==> src/rtl/riscv_alu.sv <==
// 32-bit RISC-V execute-stage ALU: combinational result/flags plus a registered
// copy of result/zero and a sticky flag for undefined opcodes.
module riscv_alu (
    input  logic        clk,
    input  logic        rst,
    input  logic [3:0]  alu_op,
    input  logic [31:0] in_a,
    input  logic [31:0] in_b,
    output logic [31:0] result,
    output logic        zero,
    output logic        overflow,
    output logic        carry,
    output logic [31:0] result_q,
    output logic        zero_q,
    output logic        illegal_op
);

    localparam logic [3:0] OP_AND  = 4'b0000;
    localparam logic [3:0] OP_OR   = 4'b0001;
    localparam logic [3:0] OP_ADD  = 4'b0010;
    localparam logic [3:0] OP_XOR  = 4'b0011;
    localparam logic [3:0] OP_SLL  = 4'b0100;
    localparam logic [3:0] OP_SRL  = 4'b0101;
    localparam logic [3:0] OP_SUB  = 4'b0110;
    localparam logic [3:0] OP_SLT  = 4'b0111;
    localparam logic [3:0] OP_SLTU = 4'b1000;
    localparam logic [3:0] OP_SRA  = 4'b1001;

    logic [32:0] sum_ext;
    logic [32:0] diff_ext;
    logic [4:0]  shamt;
    logic        op_legal;

    assign sum_ext  = {1'b0, in_a} + {1'b0, in_b};
    // Bit 32 of the extended difference is the borrow; carry reports its inverse.
    assign diff_ext = {1'b0, in_a} - {1'b0, in_b};
    assign shamt    = in_b[4:0];
    assign op_legal = (alu_op <= OP_SRA);

    always_comb begin
        result   = 32'd0;
        overflow = 1'b0;
        carry    = 1'b0;
        case (alu_op)
            OP_AND:  result = in_a & in_b;
            OP_OR:   result = in_a | in_b;
            OP_ADD: begin
                result   = sum_ext[31:0];
                carry    = sum_ext[32];
                overflow = (in_a[31] == in_b[31]) && (sum_ext[31] != in_a[31]);
            end
            OP_XOR:  result = in_a ^ in_b;
            OP_SLL:  result = in_a << shamt;
            OP_SRL:  result = in_a >> shamt;
            OP_SUB: begin
                result   = diff_ext[31:0];
                carry    = ~diff_ext[32];
                overflow = (in_a[31] != in_b[31]) && (diff_ext[31] != in_a[31]);
            end
            OP_SLT:  result = {31'd0, $signed(in_a) < $signed(in_b)};
            OP_SLTU: result = {31'd0, in_a < in_b};
            OP_SRA:  result = $unsigned($signed(in_a) >>> shamt);
            default: result = 32'd0;
        endcase
    end

    assign zero = ~|result;

    always_ff @(posedge clk) begin
        if (rst) begin
            result_q   <= 32'd0;
            zero_q     <= 1'b1;
            illegal_op <= 1'b0;
        end else begin
            result_q <= result;
            zero_q   <= zero;
            if (!op_legal) begin
                illegal_op <= 1'b1;
            end
        end
    end

endmodule

==> config.mk <==
export PLATFORM = ihp-sg13g2
export DESIGN_NAME = riscv_alu
export DESIGN_NICKNAME = d
export VERILOG_FILES = /design/src/rtl/riscv_alu.sv
export SDC_FILE = /design/constraint.sdc
export NUM_CORES = 1
export LEC_CHECK = 0
export BUFFER_PORTS_ARGS = -buffer_cell sg13g2_buf_1
export CORE_MARGIN = 20
export CORE_UTILIZATION = 30
export CTS_CLUSTER_SIZE = 5
export DETAILED_ROUTE_END_ITERATION = 6
export PLACE_DENSITY = 0.42
export SETUP_SLACK_MARGIN = 0.3
export SLEW_MARGIN = 30
export SYNTH_ARGS = -nofsm -noshare
export SYNTH_HDL_FRONTEND = slang
export SYNTH_SLANG_ARGS = --single-unit
==> constraint.sdc <==
create_clock -name clk -period 6.6 [get_ports clk]
set_clock_uncertainty 0.2 [all_clocks]
set_input_delay 0.33 -clock clk [delete_from_list [all_inputs] [get_ports clk]]
set_output_delay 0.33 -clock clk [all_outputs]
set_load 0.02 [all_outputs]
==> results of run 1 <==
[where the power goes]
group / internal [W] / switching [W]
Combinational: 0.000219 / 0.000398
Sequential: 0.000299 / 0.00000184
Clock: 0.000188 / 0.0000739
[logic make-up (layout without fill, tap and decap cells)]
kind of cell | after synthesis | after routing | synth area share, %
AND/OR/NAND/NOR | 817 | 817 | 35.5
AO/OA/AOI/OAI | 404 | 404 | 20.1
buffers and inverters | 335 | 390 | 14.5
multiplexers | 166 | 166 | 18.7
XOR/XNOR | 46 | 46 | 3.19
flip-flops | 34 | 34 | 7.96
other | 1 | 34 | 0.0347
[worst paths after layout]
kind                            startpoint         end  slack (ns)  cells after the start
worst max-delay path               in_b[0]        zero        1.93                     19
worst min-delay path            illegal_op  illegal_op        0.08                      2
worst min register to register  illegal_op  illegal_op        0.08                      2
worst max register to register  illegal_op  illegal_op        6.02                      2
[final cells by class]
class	instances	area, sq um
fillers	4918	47600
multi-input cells	1433	16200
repair buffers	310	2250
flip-flops and latches	34	1670
clock buffers	9	386
inverters	65	361
tie cells	34	247
clock inverters	6	32.7
[worst max-delay path, cell delays in order]
cell     delay, ns
buf_1         0.10
buf_1         0.20
buf_2         0.20
buf_1         0.22
buf_1         0.28
buf_1         0.31
buf_1         0.30
mux2_1        0.23
mux2_1        0.14
mux2_1        0.13
mux2_1        0.12
nand2_1       0.04
nand4_1       0.12
nor4_1        0.46
nand4_1       0.23
nor4_1        0.25
nand4_1       0.21
nor2_1        0.10
buf_1         0.14
[metrics by stage]
step / instance area, sq um / total power [W]
after global placement: 20700 / 0.000914
after CTS: 21200 / 0.00118
after floorplan: 21200 / 0.000759
final: 21200 / 0.00118
after global routing: 21200 / 0.00125
after detailed placement: 20700 / 0.000911
[cells in the final DEF (no fill, tap or decap), drive strengths merged, types with 17 or more instances in the layout]
cell / instances
a21o: 31
a21oi: 110
a221oi: 55
a22oi: 57
and2: 61
buf: 319
dfrbpq: 34
inv: 71
mux2: 121
mux4: 45
nand2: 156
nand2b: 59
nand3: 81
nand3b: 17
nand4: 44
nor2: 151
nor2b: 53
nor3: 74
nor4: 45
o21ai: 151
or2: 21
tiehi: 34
xnor2: 31
[metal layers]
layer   wire length [um]  track usage, %
Metal2             34500            24.1
Metal5               366           0.158
Metal4              5130           0.657
Metal3             38300            18.7
[sequential cells by signal (all words and copies together) (netlist names)]
signal,cells
illegal_op,1
result_q,32
zero_q,1
==> qor.csv, run 1 <==
stage,metric,value,unit
outcome,status,completed,
sta,"Worst Setup Slack, final",1.93,ns
finish,antenna cells,0,
power_and_ir_drop,Leak,3000,nW
route,Via density,7.36,
yosys,ys flop type,dfrbpq_1,
yosys,synthesized area,0.0209,sq mm
cts,CTS Buf Count,9,
floorplan,Tap Cells,0,
cts,clk sink count,34,
sta,Tmin final,4.67,ns
route,DRC violations left,0,
floorplan,Starting Density,30.4,%
sta,f_max,214,MHz
route,final wirelength,78200,um
floorplan,die height,304,um
sta,max-fanout violation count,0,
sta,Hold WS,0.0844,ns
cts,CTS Buffer Depth,2,
sta,RSZ-0062 raised after global routing,no,
cts,# Post-CTS Setup Buffers,0,
placement,placed instance count,1876,
finish,number of nets in the final layout,1957,
sta,Slew @ Worst Pin,0.878,ns
yosys,post-synth top area cell,mux2_1,
worst_setup_path,WP data required,6.07,ns
cts,H-tree depth,3,
yosys,"Avg Cell Area, Syn",11.6,sq um
sta,Final Setup Violations,0,
floorplan,die width,304,um
worst_setup_path,Crit. End Element,output pin,
cts,Resize count post-CTS,0,
min_path,HP Class,flop to flop,
power_and_ir_drop,cell area power density,55.9,mW/mm^2
finish,Post-Layout Cell Count,1891,
cts,CTS Hold Bufs,0,
finish,Layout Utilization,30.8,%
floorplan,die area,0.0924,sq mm
floorplan,Top Ports,139,
sta,Slew headroom,65.0,%
yosys,most frequent cell after synthesis,nand2_1,
route,initial detailed-routing violation count,1175,
cts,TritonCTS clock tree,built,
route,Via Count,13924,
route,"antenna viol nets, final",0,
worst_setup_path,CP Max Fanout,8,
floorplan,FP Rows,69,
power_and_ir_drop,worst ir drop on vdd,1280,uV
grt,Total GRT Usage,10.8,%
yosys,post-synth cell types,39,
cts,"Reg clk slew, reported paths",0.02,ns
grt,first-pass GRT wire length,112000,um
floorplan,Core Area,0.0687,sq mm
finish,synthesis-to-finish area growth,1.15,%
yosys,Synth warnings,1,
yosys,share of the synthesized area in the top cell type,10.5,%
sta,fin crit share,70.8,%
yosys,sequential area share after synthesis,7.96,%
route,detailed-route wire length per cell,41.4,um
worst_setup_path,Setup CP Type,primary input to output pin,
placement,GP Congestion,0.586,
route,1st-pass router iterations,5,
cts,CTS root buf,buf_8,
sta,max-slew violation count,0,
sta,Final Hold Fails,0,
yosys,cells after synthesis,1803,
grt,grt total ovfl,0,
finish,share of cells above drive strength 1,1.53,%
placement,port bufs,138,
yosys,Area contributors post-synth,"mux2_1, mux4_1, dfrbpq_1, o21ai_1, nand2_1",
placement,HPWL Detailed,67000,um
sta,TNS Setup,0,ns
worst_setup_path,startpoint types,primary input,
worst_setup_path,Worst Path Arrival,4.14,ns
grt,pin count of the biggest net entering global routing,9,
yosys,Seq cells post-synth,34,
yosys,synth cell count leaders,"nand2_1, o21ai_1, nor2_1, buf_1, mux2_1",
placement,dpl ws,1.98,ns
grt,initial antenna violation count,0,
grt,vias in the first global route,13771,
cts,Clock Latency Late Sink,0.21,ns
job,max cap viols,0,
Power figures use the tool's default switching activity.
==> run 2, diff against run 1 <==
--- a/config.mk
+++ b/config.mk
@@ -5,12 +5,13 @@
 export SDC_FILE = /design/constraint.sdc
 export NUM_CORES = 1
 export LEC_CHECK = 0
+export ABC_AREA = 1
 export BUFFER_PORTS_ARGS = -buffer_cell sg13g2_buf_1
 export CORE_MARGIN = 20
 export CORE_UTILIZATION = 30
 export CTS_CLUSTER_SIZE = 5
 export DETAILED_ROUTE_END_ITERATION = 6
-export PLACE_DENSITY = 0.42
+export PLACE_DENSITY = 0.44
 export SETUP_SLACK_MARGIN = 0.3
 export SLEW_MARGIN = 30
 export SYNTH_ARGS = -nofsm -noshare
==> constraint.sdc (replaced) <==
create_clock -name clk -period 3.8 [get_ports clk]
set_clock_uncertainty 0.2 [all_clocks]
set_input_delay 0.19 -clock clk [delete_from_list [all_inputs] [get_ports clk]]
set_output_delay 0.19 -clock clk [all_outputs]
set_load 0.02 [all_outputs]
==> run 2 against run 1 <==
Effect of this change: design area fell by 12%; synthesized cell count is 7.7% lower; combinational power increased by 39%.
==> qor.csv, run 2 <==
stage,metric,value,unit,change
power_and_ir_drop,Internal,0.000989,W,was 0.000706 W
placement,port bufs,138,,unchanged
yosys,post-synth cell types,41,,was 39
finish,register area,0.00167,sq mm,unchanged
finish,Layout Utilization,35.6,%,was 30.8%
power_and_ir_drop,Switching Share,41.1,%,was 40.1%
yosys,simple-gate portion of the synthesized area,49.8,%,was 35.5%
grt,Total GRT Usage,10.3,%,was 10.8%
yosys,synth cell count leaders,"nand2_1, nor2_1, inv_1, a21oi_1, nand3_1",,"was nand2_1, o21ai_1, nor2_1, buf_1, mux2_1"
outcome,status,completed,,unchanged
finish,max reg flops,32,,unchanged
sta,Slew @ Worst Pin,0.379,ns,was 0.878 ns
worst_setup_path,"slowest stage delay, CP",0.16,ns,was 0.46 ns
yosys,post-synthesis mux area share,1.81,%,was 18.7%
cts,H-tree depth,3,,unchanged
placement,GP Congestion,0.614,,was 0.586
power_and_ir_drop,Pwr Total,0.00168,W,was 0.00118 W
grt,Metal2 Track Usage GR,23.2,%,was 24.1%
worst_setup_path,most numerous cell on the critical path,buf_1,,unchanged
cts,"Reg clk slew, reported paths",0.03,ns,was 0.02 ns
grt,first-pass GRT wire length,85100,um,"was 112,000 um"
yosys,Synth warnings,1,,unchanged
worst_setup_path,Crit. End Element,output pin,,unchanged
route,"antenna viol nets, final",0,,unchanged
yosys,main combinational cell family by area after synthesis,simple AND/OR/NAND/NOR gates,,unchanged
finish,Multi-input gate area,0.0122,sq mm,was 0.0162 sq mm
cts,Clock Latency Late Sink,0.17,ns,was 0.21 ns
job,max cap viols,0,,unchanged
cts,CTS root buf,buf_8,,unchanged
worst_setup_path,Setup CP Type,primary input to output pin,,unchanged
floorplan,Tap Cells,0,,unchanged
finish,antenna cells,0,,unchanged
route,initial detailed-routing violation count,672,,"was 1,175"
placement,HPWL Detailed,51500,um,"was 67,000 um"
yosys,Area contributors post-synth,"nand2_1, a21oi_1, dfrbpq_1, nor2_1, nand3_1",,"was mux2_1, mux4_1, dfrbpq_1, o21ai_1, nand2_1"
yosys,complex-gate fraction of the synthesized area,20.8,%,was 20.1%
yosys,Seq cells post-synth,34,,unchanged
worst_setup_path,WP data required,3.41,ns,was 6.07 ns
yosys,post-synthesis xor/xnor area fraction,1.90,%,was 3.19%
worst_setup_path,CP Max Fanout,5,,was 8
grt,grt total ovfl,0,,unchanged
yosys,synthesized area,0.0161,sq mm,was 0.0209 sq mm
finish,Top Registers,"result_q x32, illegal_op x1, zero_q x1",,unchanged
power_and_ir_drop,Clk pwr share,18.0,%,was 22.4%
yosys,share of the synthesized area in the top cell type,13.9,%,was 10.5%
route,Via density,5.97,,was 7.36
finish,Final Instance Area,0.0186,sq mm,was 0.0212 sq mm
grt,pin count of the biggest net entering global routing,9,,unchanged
yosys,post-synth top area cell,nand2_1,,was mux2_1
finish,number of nets in the final layout,2035,,"was 1,957"
min_path,HP Class,primary input to flop,,was flop to flop
worst_setup_path,startpoint types,primary input,,unchanged
power_and_ir_drop,worst ir drop on vdd,1480,uV,was 1280 uV
route,Via Count,11755,,"was 13,924"
yosys,cells after synthesis,1665,,"was 1,803"
cts,clk sink count,34,,unchanged
floorplan,Starting Density,30.7,%,was 30.4%
floorplan,die width,271,um,was 304 um
finish,synthesis-to-finish area growth,16.1,%,was 1.15%
grt,initial antenna violation count,0,,unchanged
cts,TritonCTS clock tree,built,,unchanged
sta,fin crit share,91.8,%,
cts,CTS Buf Count,9,,unchanged
sta,Final Setup Violations,0,,unchanged
sta,max-slew violation count,0,,unchanged
placement,placed cell area,0.0174,sq mm,was 0.0207 sq mm
sta,RSZ-0062 raised after global routing,yes,,was no
finish,share of cells above drive strength 1,14.9,%,was 1.53%
finish,FILL cells,3826,,"was 4,918"
floorplan,die area,0.0736,sq mm,was 0.0924 sq mm
sta,TNS Setup,0,ns,unchanged
route,1st-pass router iterations,5,,unchanged
route,final wirelength,59100,um,"was 78,200 um"
finish,"commonest cells after routing, fill and taps aside","buf_1, nand2_1, inv_1, nor2_1, a21oi_1",,"was buf_1, nand2_1, o21ai_1, nor2_1, mux2_1"
worst_setup_path,"CP delay by family, top",buffers and inverters,,unchanged
grt,gr busiest metal,Metal2,,unchanged
sta,f_max,287,MHz,
yosys,ys flop type,dfrbpq_1,,unchanged
floorplan,FP Rows,60,,was 69
power_and_ir_drop,combinational power share,51.1,%,was 52.2%
route,DRC violations left,0,,unchanged
yosys,most frequent cell after synthesis,nand2_1,,unchanged
sta,Final Hold Fails,0,,unchanged
grt,vias in the first global route,11745,,"was 13,771"
worst_setup_path,Worst Path Arrival,3.10,ns,was 4.14 ns
yosys,sequential area share after synthesis,10.4,%,was 7.96%
power_and_ir_drop,sequential share of power,30.8,%,was 25.4%
grt,Metal3 Resource Use GR,17.6,%,was 18.7%
route,detailed-route wire length per cell,30.0,um,was 41.4 um
power_and_ir_drop,Leak,2130,nW,was 3000 nW
worst_setup_path,WP buf/inv,29,,was 8
power_and_ir_drop,Psw,0.000692,W,was 0.000474 W
sta,Tmin final,3.49,ns,
worst_setup_path,slowest CP cell,nor2_2,,was nor4_1
sta,Slew headroom,84.9,%,was 65.0%
cts,CTS Buffer Depth,2,,unchanged
floorplan,die height,271,um,was 304 um
power_and_ir_drop,cell area power density,90.3,mW/mm^2,was 55.9 mW/mm^2
yosys,"Avg Cell Area, Syn",9.64,sq um,was 11.6 sq um
floorplan,Top Ports,139,,unchanged
sta,max-fanout violation count,0,,unchanged
finish,"commonest non-fill, non-tap cell in the layout",buf_1,,unchanged
floorplan,Core Area,0.0524,sq mm,was 0.0687 sq mm
finish,most flop-heavy register,result_q,,unchanged
grt,Metal4 Use GR,0.852,%,was 0.657%
run 2: layout make-up:
class | instances | area share (%)
clock buffer | 9 | 1.14
clock inverter | 6 | 0.175
inverter | 215 | 6.78
multi-input combinational | 1315 | 65.5
sequential | 34 | 8.94
tie | 34 | 1.32
timing repair buffer | 356 | 16.2
run 2: cell families (layout without fill, tap and decap cells):
family,after synthesis,count (layout)
buffers and inverters,315,586
AO/OA/AOI/OAI,338,338
AND/OR/NAND/NOR,940,940
multiplexers,16,16
XOR/XNOR,21,21
flip-flops,34,34
other,1,34
run 2: timing repair:
item | in CTS | in global routing
hold buffers | 0 | 0
endpoints found under the setup margin | 1 | 6
pin swaps | 21 | 22
gates resized for setup | 54 | 39
setup buffers | 44 | 22
run 2: power by group through the flow:
stage | clock network [W] | registers [W] | logic (W)
2_1_floorplan | 0 | 0.000538 | 0.000526
3_3_place_gp | 0 | 0.000523 | 0.000796
3_5_place_dp | 0 | 0.000523 | 0.000794
4_1_cts | 0.000311 | 0.000518 | 0.000829
5_1_grt | 0.000327 | 0.000519 | 0.000950
6_report | 0.000304 | 0.000518 | 0.000861
run 2: layer usage:
layer | vias up | routed length, um
Metal1 | 5989 | -
Metal2 | 5396 | 27400
Metal3 | 364 | 28100
Metal4 | 6 | 3390
Metal5 | - | 182
run 2: path summary, 6_finish.rpt:
kind | from | end | slack, ns | depth (start not counted)
worst max register to register | illegal_op | illegal_op | 3.20 | 2
worst min register to register | illegal_op | illegal_op | 0.10 | 2
worst max-delay path | alu_op[0] | result[6] | 0.31 | 37
worst min-delay path | rst | result_q[5] | 0.07 | 2
run 2: stage by stage:
step                      cells  hold WS, ns  worst slack [ns]
after floorplan            1698        0.102             0.865
after global placement     1888       0.0926            0.0400
after detailed placement   1888       0.0958            0.0880
after CTS                  1947       0.0585             0.300
after global routing       1969       0.0621            0.0881
final                      1969       0.0750             0.311
==> run 3, diff against run 2 <==
--- a/config.mk
+++ b/config.mk
@@ -5,13 +5,13 @@
 export SDC_FILE = /design/constraint.sdc
 export NUM_CORES = 1
 export LEC_CHECK = 0
-export ABC_AREA = 1
+export ABC_AREA = 0
 export BUFFER_PORTS_ARGS = -buffer_cell sg13g2_buf_1
 export CORE_MARGIN = 20
 export CORE_UTILIZATION = 30
 export CTS_CLUSTER_SIZE = 5
 export DETAILED_ROUTE_END_ITERATION = 6
-export PLACE_DENSITY = 0.44
+export PLACE_DENSITY = 0.43
 export SETUP_SLACK_MARGIN = 0.3
 export SLEW_MARGIN = 30
 export SYNTH_ARGS = -nofsm -noshare
==> run 3 against run 2 <==
Effect of this change: sequential cell count unchanged; non-clock buffer count rose by 84; sequential power grew 1%; clock power is 52% higher; power is 27% higher; routed wire length rose by 36%; hold slack better by 0.0052 ns; largest cell class unchanged.
==> qor.csv, run 3 (same netlist as run 1, synthesis figures left out) <==
stage,metric,value,unit,change
sta,Slew @ Worst Pin,0.960,ns,was 0.379 ns
min_path,HP Class,primary input to flop,,unchanged
placement,GP Congestion,0.614,,about the same
finish,"commonest non-fill, non-tap cell in the layout",buf_1,,unchanged
placement,dpl ws,-0.0529,ns,was 0.0880 ns
cts,CTS root buf,buf_8,,unchanged
finish,number of nets in the final layout,2087,,"was 2,035"
route,DRC violations left,0,,unchanged
grt,Total GRT Usage,11.0,%,was 10.3%
sta,f_max,299,MHz,was 287 MHz
finish,max reg flops,32,,unchanged
outcome,status,completed,,unchanged
worst_setup_path,most numerous cell on the critical path,buf_2,,was buf_1
floorplan,Top Ports,139,,unchanged
route,Via density,7.22,,was 5.97
worst_setup_path,worst-path cell chain,buf_1 > buf_1 > mux4_1 > mux2_1 > and2_1 > o21ai_1 > nand4_1 > nor4_1 > buf_2 > nand2_1 > nor4_2 > buf_2 > nand4_1 > buf_2 > nor4_2 > nand4_1 > nor2_1 > buf_2,,
worst_setup_path,"slowest stage delay, CP",0.30,ns,was 0.16 ns
worst_setup_path,slowest CP cell,mux4_1,,was nor2_2
cts,H-tree depth,3,,unchanged
power_and_ir_drop,cell area power density,94.9,mW/mm^2,was 90.3 mW/mm^2
route,detailed-route wire length per cell,39.7,um,was 30.0 um
floorplan,Tap Cells,0,,unchanged
floorplan,Core Area,0.0687,sq mm,was 0.0524 sq mm
finish,antenna cells,0,,unchanged
cts,TritonCTS clock tree,built,,unchanged
finish,"commonest cells after routing, fill and taps aside","buf_1, nand2_1, o21ai_1, nor2_1, mux2_1",,"was buf_1, nand2_1, inv_1, nor2_1, a21oi_1"
route,1st-pass router iterations,5,,unchanged
cts,Clock Latency Late Sink,0.21,ns,was 0.17 ns
floorplan,Starting Density,30.4,%,was 30.7%
grt,first-pass GRT wire length,115000,um,"was 85,100 um"
worst_setup_path,startpoint types,primary input,,unchanged
placement,HPWL Detailed,68800,um,"was 51,500 um"
sta,fin crit share,88.0,%,was 91.8%
placement,port bufs,138,,unchanged
cts,CTS Buffer Depth,2,,unchanged
route,"antenna viol nets, final",0,,unchanged
grt,vias in the first global route,14376,,"was 11,745"
worst_setup_path,CP Max Fanout,7,,was 5
worst_setup_path,Setup CP Type,primary input to output pin,,unchanged
grt,grt total ovfl,0,,unchanged
cts,CTS Buf Count,9,,unchanged
grt,pin count of the biggest net entering global routing,9,,unchanged
finish,Top Registers,"result_q x32, illegal_op x1, zero_q x1",,unchanged
cts,"Reg clk slew, reported paths",0.02,ns,was 0.03 ns
route,Metal3 wire len,38200,um,"was 28,100 um"
finish,Layout Utilization,32.7,%,was 35.6%
sta,RSZ-0062 raised after global routing,no,,was yes
route,initial detailed-routing violation count,1168,,was 672
worst_setup_path,WP buf/inv,6,,was 29
grt,initial antenna violation count,0,,unchanged
finish,most flop-heavy register,result_q,,unchanged
sta,max-slew violation count,0,,unchanged
sta,max-fanout violation count,0,,unchanged
worst_setup_path,Crit. End Element,output pin,,unchanged
sta,Final Hold Fails,0,,unchanged
job,max cap viols,0,,unchanged
floorplan,die area,0.0924,sq mm,was 0.0736 sq mm
worst_setup_path,WP data required,3.41,ns,about the same
route,Via Count,14599,,"was 11,755"
route,Metal2 wire length,36700,um,"was 27,400 um"
sta,Tmin final,3.34,ns,was 3.49 ns
worst_setup_path,"CP delay by family, top",simple AND/OR/NAND/NOR gates,,was buffers and inverters
power_and_ir_drop,Leak,2940,nW,was 2130 nW
floorplan,die height,304,um,was 271 um
sta,"Worst Setup Slack, final",0.455,ns,was 0.311 ns
sta,Slew headroom,61.7,%,was 84.9%
route,WL Metal4,5180,um,was 3390 um
sta,Final Setup Violations,0,,unchanged
power_and_ir_drop,worst ir drop on vdd,4250,uV,was 1480 uV
route,final wirelength,80200,um,"was 59,100 um"
floorplan,die width,304,um,was 271 um
worst_setup_path,Worst Path Arrival,2.95,ns,was 3.10 ns
finish,share of cells above drive strength 1,5.05,%,was 14.9%
floorplan,FP Rows,69,,was 60
finish,synthesis-to-finish area growth,7.34,%,was 16.1%
cts,clk sink count,34,,unchanged
## run 3: cell types whose count changed in the layout (fill, tap and decap cells not counted), moves of 49 or more
cell,change
a21oi_1,-59
and2_1,+49
buf_1,+73
inv_1,-132
mux2_1,+99
nand2_1,-133
nand2_2,-131
nand3_1,-70
nor3_1,+53
o21ai_1,+66
## run 3: worst min-delay path: stages
cell and delay, ns:
buf_1 0.12, o21ai_1 0.08, a21oi_1 0.06
## run 3: area by class of cell
class,instances,area [sq um]
Clock buffer,9,386
Clock inverter,6,32.7
Fill cell,4871,46300
Inverter,65,363
Multi-Input combinational cell,1433,16300
Sequential cell,34,1670
Tie cell,34,247
Timing Repair Buffer,440,3450
## run 3: stage by stage
stage	cell area (sq um)	power [W]	cells	hold slack (ns)	TNS [ns]
2_1_floorplan	21200	0.00132	1836	0.130	0
3_3_place_gp	21500	0.00162	1965	0.0831	0
3_5_place_dp	21500	0.00162	1966	0.0871	-0.0529
4_1_cts	22100	0.00210	1989	0.0639	0
5_1_grt	22400	0.00224	2021	0.0941	0
6_report	22400	0.00213	2021	0.0802	0
## run 3: per-layer routing
| metal | vias to the layer above | track usage, % | share of wire (%) |
|---|---|---|---|
| Metal5 | - | 0 | 0.17 |
| Metal4 | 19 | 0.464 | 6.5 |
| Metal3 | 675 | 18.6 | 48 |
| Metal2 | 7059 | 25.5 | 46 |
| Metal1 | 6846 | - | - |
## run 3: power by group
| part | switching, W | total [W] | internal (W) |
|---|---|---|---|
| Clock | 0.000132 | 0.000462 | 0.000327 |
| Combinational | 0.000721 | 0.00115 | 0.000424 |
| Sequential | 0.00000338 | 0.000523 | 0.000519 |
## run 3: repair_timing
action | in CTS | in global routing
hold buffers | 1 | 0
setup buffers | 7 | 32
pin swaps | 7 | 26
gates resized for setup | 10 | 28
gates cloned | 0 | 0
setup endpoints to repair | 2 | 1
endpoints found under the hold margin | 2 | 0
## run 3: path summary, 6_finish.rpt
path              start          to  slack [ns]  depth (start not counted)
max             in_b[1]        zero        0.46                         18
min           alu_op[3]  illegal_op        0.08                          3
max reg2reg  illegal_op  illegal_op        3.21                          2
min reg2reg  illegal_op  illegal_op        0.09                          2
